[config.mk]
export PLATFORM = ihp-sg13g2
export DESIGN_NAME = uart_tx_en
export DESIGN_NICKNAME = d
export VERILOG_FILES = /design/src/rtl/uart_tx_en.sv
export SDC_FILE = /design/constraint.sdc
export NUM_CORES = 1
export LEC_CHECK = 0
export BUFFER_PORTS_ARGS = -buffer_cell sg13g2_buf_2
export CAP_MARGIN = 20
export CORE_MARGIN = 22
export CORE_UTILIZATION = 62
export CTS_CLUSTER_DIAMETER = 40
export CTS_CLUSTER_SIZE = 8
export DETAILED_ROUTE_END_ITERATION = 16
export MAX_ROUTING_LAYER = Metal4
export PLACE_DENSITY = 0.86
export SYNTH_ARGS = -nofsm -noshare
export SYNTH_HDL_FRONTEND = slang
export SYNTH_SLANG_ARGS = --single-unit
[constraint.sdc]
create_clock -name clk -period 2.7 [get_ports clk]
set_input_delay 0.27 -clock clk [delete_from_list [all_inputs] [get_ports clk]]
set_output_delay 0.27 -clock clk [all_outputs]
set_load 0.05 [all_outputs]
[src/rtl/uart_tx_en.sv]
// ---------------------------------------------------------------------------
// uart_tx_en
//   8N1 UART transmitter paced by an external baud/oversample tick. Each bit
//   (start, eight data bits LSB first, stop) lasts Oversample ticks of 'en',
//   so the transmitter can share the tick generator of the oversampling
//   receiver. A one-entry holding register accepts the next byte through a
//   valid/ready handshake while the current frame is still shifting out, which
//   lets frames follow each other with no idle gap on the line.
//
// Parameters
//   Oversample  en ticks per bit (>= 2)
//
// Ports
//   clk     in   system clock, all state changes on the rising edge
//   nReset  in   asynchronous, active-low reset
//   en      in   baud/oversample tick; the line state only advances when high
//   valid   in   byte on 'data' is valid; taken when valid && ready
//   data    in   byte to transmit (8 bits, LSB first on the line)
//   ready   out  holding register empty, a byte can be accepted
//   out     out  registered serial line, idles high
//   busy    out  a frame is in progress (state is not IDLE)
//   done    out  single clk pulse when a stop bit completes
// ---------------------------------------------------------------------------
module uart_tx_en #(
    parameter int Oversample = 16
) (
    input  logic       clk,
    input  logic       nReset,
    input  logic       en,
    input  logic       valid,
    input  logic [7:0] data,
    output logic       ready,
    output logic       out,
    output logic       busy,
    output logic       done
);

    localparam int CntW = (Oversample > 1) ? $clog2(Oversample) : 1;
    localparam logic [CntW-1:0] TickReload = CntW'(Oversample - 1);

    typedef enum logic [1:0] {
        IDLE  = 2'd0,
        START = 2'd1,
        DATA  = 2'd2,
        STOP  = 2'd3
    } txState;

    txState          state;
    txState          stateNext;
    logic [CntW-1:0] tickCnt;
    logic [CntW-1:0] tickNext;
    logic [2:0]      bitCnt;
    logic [2:0]      bitNext;
    logic [7:0]      shiftReg;
    logic [7:0]      shiftNext;
    logic            outNext;
    logic            doneNext;
    logic [7:0]      holdReg;
    logic            holdFull;
    logic            loadHold;
    logic            periodEnd;

    // A bit period finishes on the tick where the down-counter has reached
    // zero; the counter is then reloaded for the next period.
    assign periodEnd = (tickCnt == '0);

    // The holding register is the only thing the handshake looks at, so ready
    // simply mirrors its empty flag; busy is any non-idle state.
    assign ready = ~holdFull;
    assign busy  = (state != IDLE);

    // Next-state and datapath logic. Nothing on the line side moves unless
    // en is high. Starting a frame (from IDLE or straight out of STOP) copies
    // the holding register into the shift register, frees the holding
    // register and drives the start bit on the same edge. The shift register
    // is shifted right so that bit 0 always holds the next bit to send.
    always_comb begin
        stateNext = state;
        tickNext  = tickCnt;
        bitNext   = bitCnt;
        shiftNext = shiftReg;
        outNext   = out;
        doneNext  = 1'b0;
        loadHold  = 1'b0;

        case (state)
            IDLE: begin
                outNext = 1'b1;
                if (en && holdFull) begin
                    stateNext = START;
                    loadHold  = 1'b1;
                    shiftNext = holdReg;
                    tickNext  = TickReload;
                    bitNext   = 3'd0;
                    outNext   = 1'b0;
                end
            end

            START: begin
                if (en) begin
                    if (periodEnd) begin
                        stateNext = DATA;
                        tickNext  = TickReload;
                        bitNext   = 3'd0;
                        outNext   = shiftReg[0];
                        shiftNext = {1'b0, shiftReg[7:1]};
                    end else begin
                        tickNext = tickCnt - CntW'(1);
                    end
                end
            end

            DATA: begin
                if (en) begin
                    if (periodEnd) begin
                        tickNext = TickReload;
                        if (bitCnt == 3'd7) begin
                            stateNext = STOP;
                            outNext   = 1'b1;
                        end else begin
                            bitNext   = bitCnt + 3'd1;
                            outNext   = shiftReg[0];
                            shiftNext = {1'b0, shiftReg[7:1]};
                        end
                    end else begin
                        tickNext = tickCnt - CntW'(1);
                    end
                end
            end

            STOP: begin
                if (en) begin
                    if (periodEnd) begin
                        doneNext = 1'b1;
                        tickNext = TickReload;
                        bitNext  = 3'd0;
                        if (holdFull) begin
                            stateNext = START;
                            loadHold  = 1'b1;
                            shiftNext = holdReg;
                            outNext   = 1'b0;
                        end else begin
                            stateNext = IDLE;
                            outNext   = 1'b1;
                        end
                    end else begin
                        tickNext = tickCnt - CntW'(1);
                    end
                end
            end

            default: begin
                stateNext = IDLE;
                tickNext  = TickReload;
                bitNext   = 3'd0;
                outNext   = 1'b1;
            end
        endcase
    end

    // State register for the transmit side. Reset forces the line high at
    // once, so a frame in progress is cut off immediately.
    always_ff @(posedge clk or negedge nReset) begin
        if (!nReset) begin
            state    <= IDLE;
            tickCnt  <= TickReload;
            bitCnt   <= 3'd0;
            shiftReg <= 8'h00;
            out      <= 1'b1;
            done     <= 1'b0;
        end else begin
            state    <= stateNext;
            tickCnt  <= tickNext;
            bitCnt   <= bitNext;
            shiftReg <= shiftNext;
            out      <= outNext;
            done     <= doneNext;
        end
    end

    // Holding register and handshake, independent of en. A load into the
    // shift register can only happen while the register is full, and a new
    // byte is only taken while it is empty, so the two never coincide. A byte
    // taken on the same edge that STOP ends is only seen by the FSM on the
    // following tick. Reset discards whatever was waiting here.
    always_ff @(posedge clk or negedge nReset) begin
        if (!nReset) begin
            holdReg  <= 8'h00;
            holdFull <= 1'b0;
        end else if (loadHold) begin
            holdFull <= 1'b0;
        end else if (valid && !holdFull) begin
            holdReg  <= data;
            holdFull <= 1'b1;
        end
    end

endmodule
[ihp-sg13g2_excerpts/config.mk]
# Excerpt of ihp-sg13g2/config.mk
# A value set with ?= is a default, which the design's own settings replace.
export DONT_USE_CELLS += \
sg13g2_lgcp_1 \
sg13g2_sighold \
sg13g2_slgcp_1 \
sg13g2_dfrbp_2
export IO_PLACER_V ?= Metal2
export IO_PLACER_H ?= Metal3
export MIN_ROUTING_LAYER    ?= Metal2
export MAX_ROUTING_LAYER    ?= Metal5
[ihp-sg13g2_excerpts/tech.lef]
# Excerpt of ihp-sg13g2/lef/sg13g2_tech.lef
LAYER Metal1
  TYPE ROUTING ;
  DIRECTION HORIZONTAL ;
  PITCH 0.42 ;
  WIDTH 0.16 ;
END Metal1
LAYER Metal2
  TYPE ROUTING ;
  DIRECTION VERTICAL ;
  PITCH 0.48 ;
  WIDTH 0.20 ;
END Metal2
LAYER Metal3
  TYPE ROUTING ;
  DIRECTION HORIZONTAL ;
  PITCH 0.42 ;
  WIDTH 0.20 ;
END Metal3
LAYER Metal4
  TYPE ROUTING ;
  DIRECTION VERTICAL ;
  PITCH 0.48 ;
  WIDTH 0.20 ;
END Metal4
LAYER Metal5
  TYPE ROUTING ;
  DIRECTION HORIZONTAL ;
  PITCH 0.42 ;
  WIDTH 0.20 ;
END Metal5
# Excerpt of ihp-sg13g2/lef/sg13g2_stdcell.lef
SITE CoreSite
  CLASS CORE ;
  SIZE 0.48 BY 3.78 ;
END CoreSite
[ihp-sg13g2_excerpts/setRC.tcl]
# Excerpt of ihp-sg13g2/setRC.tcl
# Resistance in kohm and capacitance in pF, per um of wire. Final timing uses extracted values instead.
set_layer_rc -layer Metal2 -resistance 2.53519E-03 -capacitance 1.69121E-04
set_layer_rc -layer Metal3 -resistance 1.54329E-03 -capacitance 1.82832E-04
set_layer_rc -layer Metal4 -resistance 6.31424E-04 -capacitance 1.66454E-04
set_layer_rc -layer Metal5 -resistance 6.84051E-04 -capacitance 8.57431E-05
set_wire_rc -signal -resistance 2.07259E-03 -capacitance 1.73072E-04
set_wire_rc -clock -resistance 2.48603E-03 -capacitance 1.44812E-04
[ihp-sg13g2_excerpts/cells.lib]
/* An excerpt, not the whole library; the values are those that the flow read. Cells: for some kinds
   of gate, the type with the most instances after synthesis. Some cells of the worst setup path
   after layout are included. Delay tables are given for some arcs of that path. Of an arc's
   conditions, only those that set its delay on the path are kept. Other cells, attributes and
   tables are omitted. */
/* ihp-sg13g2/lib/sg13g2_stdcell_typ_1p20V_25C.lib */
library (sg13g2_stdcell_typ_1p20V_25C) {
  delay_model : table_lookup;
  capacitive_load_unit (1,pf);
  leakage_power_unit : "1pW";
  time_unit : "1ns";
  voltage_unit : "1V";
  nom_temperature : 25;
  nom_voltage : 1.2;
  operating_conditions (sg13g2_stdcell_typ_1p20V_25C) {
    process : 1;
    temperature : 25;
    voltage : 1.2;
  }
  lu_table_template (TIMING_DELAY_7x7ds1) {
    variable_1 : input_net_transition;
    variable_2 : total_output_net_capacitance;
  }
  cell (sg13g2_a21oi_1) {
    area : 9.072;
    cell_leakage_power : 114.477;
    pin (Y) {
      direction : "output";
      function : "!((A1*A2)+B1)";
    }
    pin (A1) {
      direction : "input";
      capacitance : 0.00301392;
      rise_capacitance : 0.00298592;
      fall_capacitance : 0.00304192;
    }
    pin (A2) {
      direction : "input";
      capacitance : 0.00304949;
      rise_capacitance : 0.00309582;
      fall_capacitance : 0.00300316;
    }
    pin (B1) {
      direction : "input";
      capacitance : 0.00287829;
      rise_capacitance : 0.0029488;
      fall_capacitance : 0.00280779;
    }
  }
  cell (sg13g2_buf_1) {
    area : 7.2576;
    pin (X) {
      direction : "output";
      function : "A";
      timing () {
        related_pin : "A";
        timing_sense : positive_unate;
        timing_type : combinational;
        cell_rise (TIMING_DELAY_7x7ds1) {
          index_1 ("0.0186, 0.0966, 0.174, 0.3294, 0.6408, 1.263, 2.5074");
          index_2 ("0.001, 0.0234, 0.039, 0.0648, 0.108, 0.18, 0.3");
          values ( \
            "0.0497009, 0.115315, 0.158891, 0.230819, 0.350969, 0.551218, 0.884669", \
            "0.0829743, 0.149228, 0.192875, 0.26469, 0.385024, 0.585176, 0.91895", \
            "0.103788, 0.170779, 0.214343, 0.286279, 0.406452, 0.606907, 0.940268", \
            "0.132908, 0.202704, 0.246186, 0.317797, 0.437829, 0.63809, 0.971759", \
            "0.172056, 0.249008, 0.292117, 0.363637, 0.483223, 0.683356, 1.01661", \
            "0.224761, 0.315172, 0.358203, 0.429152, 0.5489, 0.747993, 1.08054", \
            "0.295565, 0.406667, 0.45348, 0.525325, 0.64542, 0.845755, 1.1786" \
          );
        }
      }
    }
    pin (A) {
      direction : "input";
      capacitance : 0.00226339;
      rise_capacitance : 0.00229273;
      fall_capacitance : 0.00223405;
    }
  }
  cell (sg13g2_dfrbpq_1) {
    area : 48.9888;
    cell_leakage_power : 510.516;
    pin (Q) {
      direction : "output";
      function : "IQ";
    }
    pin (CLK) {
      direction : "input";
      capacitance : 0.00276968;
      rise_capacitance : 0.00296935;
      fall_capacitance : 0.00253673;
    }
    pin (D) {
      direction : "input";
      capacitance : 0.00141962;
      rise_capacitance : 0.00140953;
      fall_capacitance : 0.00142972;
    }
    pin (RESET_B) {
      direction : "input";
      capacitance : 0.00508666;
      rise_capacitance : 0.00509659;
      fall_capacitance : 0.00507838;
    }
    ff (IQ,IQN) {
      clear : "RESET_B'";
      clocked_on : "CLK";
      next_state : "D";
    }
  }
  cell (sg13g2_inv_1) {
    area : 5.4432;
    cell_leakage_power : 63.0032;
    pin (Y) {
      direction : "output";
      function : "!(A)";
    }
    pin (A) {
      direction : "input";
      capacitance : 0.00286745;
      rise_capacitance : 0.0029192;
      fall_capacitance : 0.00281571;
    }
  }
  cell (sg13g2_mux2_1) {
    area : 18.144;
    cell_leakage_power : 246.339;
    pin (X) {
      direction : "output";
      function : "(!S*A0)+(S*A1)";
    }
    pin (A0) {
      direction : "input";
      capacitance : 0.00278055;
      rise_capacitance : 0.00282301;
      fall_capacitance : 0.00273808;
    }
    pin (A1) {
      direction : "input";
      capacitance : 0.00288461;
      rise_capacitance : 0.0029269;
      fall_capacitance : 0.00284232;
    }
    pin (S) {
      direction : "input";
      capacitance : 0.00505031;
      rise_capacitance : 0.00509659;
      fall_capacitance : 0.00500403;
    }
  }
  cell (sg13g2_nand2_1) {
    area : 7.2576;
    cell_leakage_power : 81.2456;
    pin (Y) {
      direction : "output";
      function : "!(A*B)";
    }
    pin (A) {
      direction : "input";
      capacitance : 0.00288593;
      rise_capacitance : 0.00292764;
      fall_capacitance : 0.00284422;
    }
    pin (B) {
      direction : "input";
      capacitance : 0.00297812;
      rise_capacitance : 0.00309603;
      fall_capacitance : 0.0028602;
    }
  }
  cell (sg13g2_nand3_1) {
    area : 9.072;
    pin (Y) {
      direction : "output";
      function : "!(A*B*C)";
      timing () {
        related_pin : "B";
        timing_sense : negative_unate;
        timing_type : combinational;
        cell_fall (TIMING_DELAY_7x7ds1) {
          index_1 ("0.0186, 0.0966, 0.174, 0.3294, 0.6408, 1.263, 2.5074");
          index_2 ("0.001, 0.0234, 0.039, 0.0648, 0.108, 0.18, 0.3");
          values ( \
            "0.0533148, 0.188643, 0.281644, 0.435409, 0.692412, 1.12095, 1.83511", \
            "0.0793009, 0.223065, 0.316535, 0.470481, 0.727995, 1.15692, 1.87092", \
            "0.0964369, 0.254611, 0.349713, 0.504202, 0.761771, 1.19054, 1.9057", \
            "0.119542, 0.308527, 0.411013, 0.569884, 0.82877, 1.25777, 1.97299", \
            "0.151558, 0.395689, 0.514605, 0.689952, 0.960926, 1.39386, 2.10871", \
            "0.19783, 0.52577, 0.675432, 0.886294, 1.19177, 1.65365, 2.38264", \
            "0.268195, 0.709684, 0.911292, 1.18024, 1.55747, 2.09096, 2.88425" \
          );
        }
      }
    }
    pin (A) {
      direction : "input";
      capacitance : 0.00287977;
      rise_capacitance : 0.00291574;
      fall_capacitance : 0.0028438;
    }
    pin (B) {
      direction : "input";
      capacitance : 0.00300949;
      rise_capacitance : 0.00311491;
      fall_capacitance : 0.00290407;
    }
    pin (C) {
      direction : "input";
      capacitance : 0.00297917;
      rise_capacitance : 0.00310025;
      fall_capacitance : 0.00285809;
    }
  }
  cell (sg13g2_xor2_1) {
    area : 14.5152;
    pin (X) {
      direction : "output";
      function : "(A^B)";
      timing () {
        related_pin : "B";
        timing_sense : positive_unate;
        timing_type : combinational;
        when : "!A";
        cell_rise (TIMING_DELAY_7x7ds1) {
          index_1 ("0.0186, 0.0966, 0.174, 0.3294, 0.6408, 1.263, 2.5074");
          index_2 ("0.001, 0.0234, 0.039, 0.0648, 0.108, 0.18, 0.3");
          values ( \
            "0.0748588, 0.203347, 0.292217, 0.440351, 0.688996, 1.10486, 1.79748", \
            "0.106176, 0.236836, 0.326459, 0.474968, 0.723575, 1.1395, 1.83238", \
            "0.127468, 0.258204, 0.347816, 0.496313, 0.745252, 1.16054, 1.85355", \
            "0.158904, 0.289961, 0.379787, 0.528071, 0.776976, 1.1926, 1.8856", \
            "0.203132, 0.33678, 0.426962, 0.574869, 0.823816, 1.23898, 1.93141", \
            "0.26273, 0.40308, 0.493507, 0.641577, 0.890709, 1.30495, 1.99694", \
            "0.338786, 0.497061, 0.586137, 0.734581, 0.983348, 1.39776, 2.08997" \
          );
        }
      }
    }
    pin (A) {
      direction : "input";
      capacitance : 0.00574527;
      rise_capacitance : 0.00581365;
      fall_capacitance : 0.00567688;
    }
    pin (B) {
      direction : "input";
      capacitance : 0.00513561;
      rise_capacitance : 0.00521677;
      fall_capacitance : 0.00505445;
    }
  }
}
* The excerpt's cells in the synthesized netlist
** Cells by type
- dfrbpq_1 :: count 28, area of all instances 1371.7 sq um
- mux2_1 :: count 18, area of all instances 326.6 sq um
- nand2_1 :: count 10, area of all instances 72.6 sq um
- inv_1 :: count 8, area of all instances 43.5 sq um
- a21oi_1 :: count 6, area of all instances 54.4 sq um
- nand3_1 :: count 4, area of all instances 36.3 sq um
- buf_1 :: count 3, area of all instances 21.8 sq um
- xor2_1 :: count 1, area of all instances 14.5 sq um
- other types (20) :: count 46, area of all instances 642.2 sq um
- all cells :: count 124, area of all instances 2583.6 sq um

* Worst setup path after layout, arc by arc
With extracted wires. A load is pins plus wire; the timer also models wire resistance, so a delay can differ from the table's value at that load.
** Launch
- Path kind :: reg2reg
- Clock arrival at the launching flip-flop :: 0.2010 ns
** Arc by arc
- dfrbpq_1 :: pins CLK -> Q, edges rise -> rise, input wire delay 0.0000 ns, input slew 0.0772 ns, fanout 2, output load 0.0074 pF, cell delay 0.2033 ns, arrival at the output 0.4043 ns
- buf_1 :: pins A -> X, edges rise -> rise, input wire delay 0.0000 ns, input slew 0.0403 ns, fanout 8, output load 0.0370 pF, cell delay 0.1627 ns, arrival at the output 0.5670 ns
- xor2_1 :: pins B -> X, edges rise -> rise, input wire delay 0.0004 ns, input slew 0.1562 ns, fanout 3, output load 0.0119 pF, cell delay 0.1862 ns, arrival at the output 0.7535 ns
- nand3_1 :: pins B -> Y, edges rise -> fall, input wire delay 0.0001 ns, input slew 0.1262 ns, fanout 1, output load 0.0090 pF, cell delay 0.1393 ns, arrival at the output 0.8929 ns
- a21oi_2 :: pins A2 -> Y, edges fall -> rise, input wire delay 0.0001 ns, input slew 0.1096 ns, fanout 2, output load 0.0068 pF, cell delay 0.0994 ns, arrival at the output 0.9924 ns
- buf_1 :: pins A -> X, edges rise -> rise, input wire delay 0.0001 ns, input slew 0.0638 ns, fanout 8, output load 0.0502 pF, cell delay 0.2096 ns, arrival at the output 1.2020 ns
- mux2_1 :: pins S -> X, edges rise -> fall, input wire delay 0.0004 ns, input slew 0.2091 ns, fanout 1, output load 0.0045 pF, cell delay 0.2103 ns, arrival at the output 1.4128 ns
** End of the path
- Arrival time :: 1.4129 ns
- Data required time :: 2.7828 ns
- Path slack :: 1.3699 ns

==> flow_summary_export.csv <==
group,metric,value,unit
outcome,status,"completed",
clock_network,cts-buffers-inserted,5,
global_routing,grt_usage,6.27,%
setup_path,worstSetupPathType,"reg -> reg",
setup_path,crit_chain,"buf_1, xor2_1, nand3_1, a21oi_2, buf_1, mux2_1",
global_routing,antenna_found_initial,0,
floorplan,fp.dieArea,11800,um^2
timing,worst-slew-pin-transition,0.233,ns
hold_path,holdPathStages,3,
logic_synthesis,syn_inst,124,
setup_path,timing.rr.start,"state[0]",
detailed_routing,routed_via_density,6.27,
detailed_routing,via_count,922,
timing,fin_crit,1.33,ns
global_routing,grt_pass1_wl,5.93,mm
clock_network,cts_sinks,28,
setup_path,critPathMaxStageDelay,0.21,ns
logic_synthesis,syn_nets,136,
layout,area_delta_synth_final,4.49,%
layout,nets,161,
timing,drv_fanout,0,
detailed_routing,ant_nets,0,
timing,rsz0062_at_grt,"false",
detailed_routing,drc,0,
logic_synthesis,synth_area,2580,um^2
floorplan,start_util,66.4,%
clock_network,cts_root_buf,"buf_2",
layout,antenna_cells,0,
placed_design,io_buffers,15,
layout,drive_gt1_share,20.4,%
setup_path,cp.arrival,1.41,ns
pwr,total_power,1.40,mW
timing,maxSlewViolCount,0,
placed_design,gp_congestion,0.593,
logic_synthesis,yosysUniqueCellTypes,28,
setup_path,cp-start-kind,"register",
hold_path,hp-class,"in -> reg",
clock_network,clock_path_buffers,2,
timing,fin_crit_sh,49.3,%
setup_path,slowest_stage,"buf_1",
floorplan,fp.dieH,109,um
pwr,power_density,517,nW/um^2
detailed_routing,wl_per_cell,24.5,um
setup_path,crit_family,"buffers and inverters",
timing,tns,0,ns
timing,max_freq,752,MHz
setup_path,r2r_setup_slack,1.37,ns
timing,fin_worst_skew,0.0131,ns
clock_network,clk_pin_slew,0.08,ns
global_routing,gr-total-overflow,0,
floorplan,rows,16,
logic_synthesis,ys_ff_latch,28,
clock_network,cts_tree,"done",
setup_path,critPathMaxFanout,8,
timing,final-setup-viol-count,0,
timing,hold_viol,0,
global_routing,grt_max_degree,9,
clock_network,cts_setup_buffers,0,
setup_path,ff2ff_path_depth,6,
clock_network,cts_resized,0,
job,drv_cap,0,
clock_network,cts_max_level,2,
logic_synthesis,synth-xor-area-share,1.12,%
logic_synthesis,muxShareOfSynthArea,18.0,%
setup_path,end_kind,"register",
logic_synthesis,synth-simple-area-share,11.7,%
placed_design,dp_hpwl,2.82,mm
setup_path,r2r_end,"shiftReg[2]",
logic_synthesis,synth_compound_area_share,8.70,%
logic_synthesis,avgSynthCellArea,20.8,um^2
placed_design,place_area,2650,um^2
pwr,vdd_drop_max,4990,uV
global_routing,grt_pass1_vias,982,
clock_network,hold_buffers,0,
detailed_routing,drt-pass1-iter-count,4,
logic_synthesis,yosys_warnings,1,
pwr,leakagePower,90.6,nW
floorplan,die_w,109,um
timing,maxSlewHeadroom,90.7,%
setup_path,cp.required,2.78,ns
setup_path,cp_num_buf_inv,2,
detailed_routing,wl,3.61,mm
logic_synthesis,ys_seq_area_share,53.1,%
detailed_routing,dr.first_iter.drc_count,64,
layout,fin_area,2700,um^2
floorplan,ioPinCount,16,
floorplan,tap_cells,0,
floorplan,core-area,3890,um^2
hold_path,hp-start,"data[7]",
hold_path,hold_end,"holdReg[7]",
logic_synthesis,synth_comb_area_leader,"multiplexers",
layout,fill_cells,176,
clock_network,clk_latency,0.20,ns
setup_path,critPathMostFrequentCell,"buf_1",
how the worst max path moves through the flow:
stage	startpoint	endpoint	slack (ns)	cells after the start
4_1_cts	state[0]	shiftReg[2]	1.38	6
3_3_place_gp	state[0]	shiftReg[5]	1.49	6
6_report	state[0]	shiftReg[2]	1.37	6
5_1_grt	state[0]	shiftReg[4]	1.28	6
2_1_floorplan	state[1]	shiftReg[0]	1.57	6
3_5_place_dp	state[0]	shiftReg[6]	1.40	6
cell usage in the layout, fill, tap and decap left out:
cell type and instances:
dfrbpq_1 28, buf_2 20, mux2_1 18, nand2_1 10, buf_1 10, inv_1 8, mux2_2 7, a21oi_1 6
a21o_1 5, o21ai_1 5, nand3_1 4, and3_1 4, a22oi_1 3, and4_1 2, nor2_1 2, nor2b_1 2
nand4_1 2, nor3_1 2, nor2_2 1, inv_2 1, xor2_1 1, a21oi_2 1, a221oi_1 1, and2_1 1
nand3b_1 1, nand2b_1 1, xnor2_1 1
logic make-up after synthesis:
group | after synthesis
AND/OR/NAND/NOR | 32
buffers and inverters | 16
flip-flops | 28
multiplexers | 25
AO/OA/AOI/OAI | 21
XOR/XNOR | 2
cell usage after synthesis, drive strengths merged:
cell type | number | area share, %
nor3 | 2 | 0.70
a22oi | 3 | 1.3
and4 | 2 | 1.1
buf | 7 | 5.3
mux2 | 25 | 18
dfrbpq | 28 | 53
a221oi | 1 | 0.56
a21o | 5 | 2.5
xor2 | 1 | 0.56
xnor2 | 1 | 0.56
nand2 | 10 | 2.8
nand2b | 1 | 0.35
a21oi | 7 | 2.7
and2 | 1 | 0.35
inv | 9 | 2.0
and3 | 4 | 2.0
o21ai | 5 | 1.8
nand4 | 2 | 0.84
nor2 | 3 | 0.98
nand3 | 4 | 1.4
nor2b | 2 | 0.70
nand3b | 1 | 0.49
power by group:
group	total, mW	internal [mW]	switching, mW
logic	0.424	0.230	0.194
registers	0.856	0.788	0.0681
clock network	0.115	0.0374	0.0780
total	1.40	1.06	0.340
through the flow:
stage,util [%],std cells,worst slack (ns),hold slack (ns)
after floorplan,-,124,1.57,0.279
after global placement,68.2,142,1.49,0.294
after detailed placement,68.2,142,1.40,0.293
after CTS,69.4,147,1.38,0.219
after global routing,69.4,147,1.28,0.219
final,69.4,147,1.37,0.226
worst reg2reg max path, delay by kind of cell (launching register included):
family	cells	stage delay [ns]
xor+xnor	1	0.19
mux	1	0.21
simple gates	1	0.14
buf+inv	2	0.37
compound gates	1	0.10
flops	1	0.20
layer usage:
metal	routed length, um	GRT usage (%)
Metal5	0	-
Metal4	51	0
Metal3	1650	7.07
Metal2	1900	11.5
final cells by class:
| cell class | instances | area [um^2] | share of cell area [%] |
|---|---|---|---|
| Multi-Input combinational cell | 80 | 1020 | 37.9 |
| Sequential cell | 28 | 1370 | 50.8 |
| Inverter | 9 | 50.8 | 1.88 |
| Clock buffer | 5 | 45.4 | 1.68 |
| Timing Repair Buffer | 25 | 209 | 7.73 |
registers in the layout, indices dropped and copies added, names as in the netlist:
| signal | cells |
|---|---|
| out | 1 |
| holdFull | 1 |
| holdReg | 8 |
| state | 2 |
| tickCnt | 4 |
| bitCnt | 3 |
| done | 1 |
| shiftReg | 8 |
Note: power is estimated with default switching activity, not from simulation.
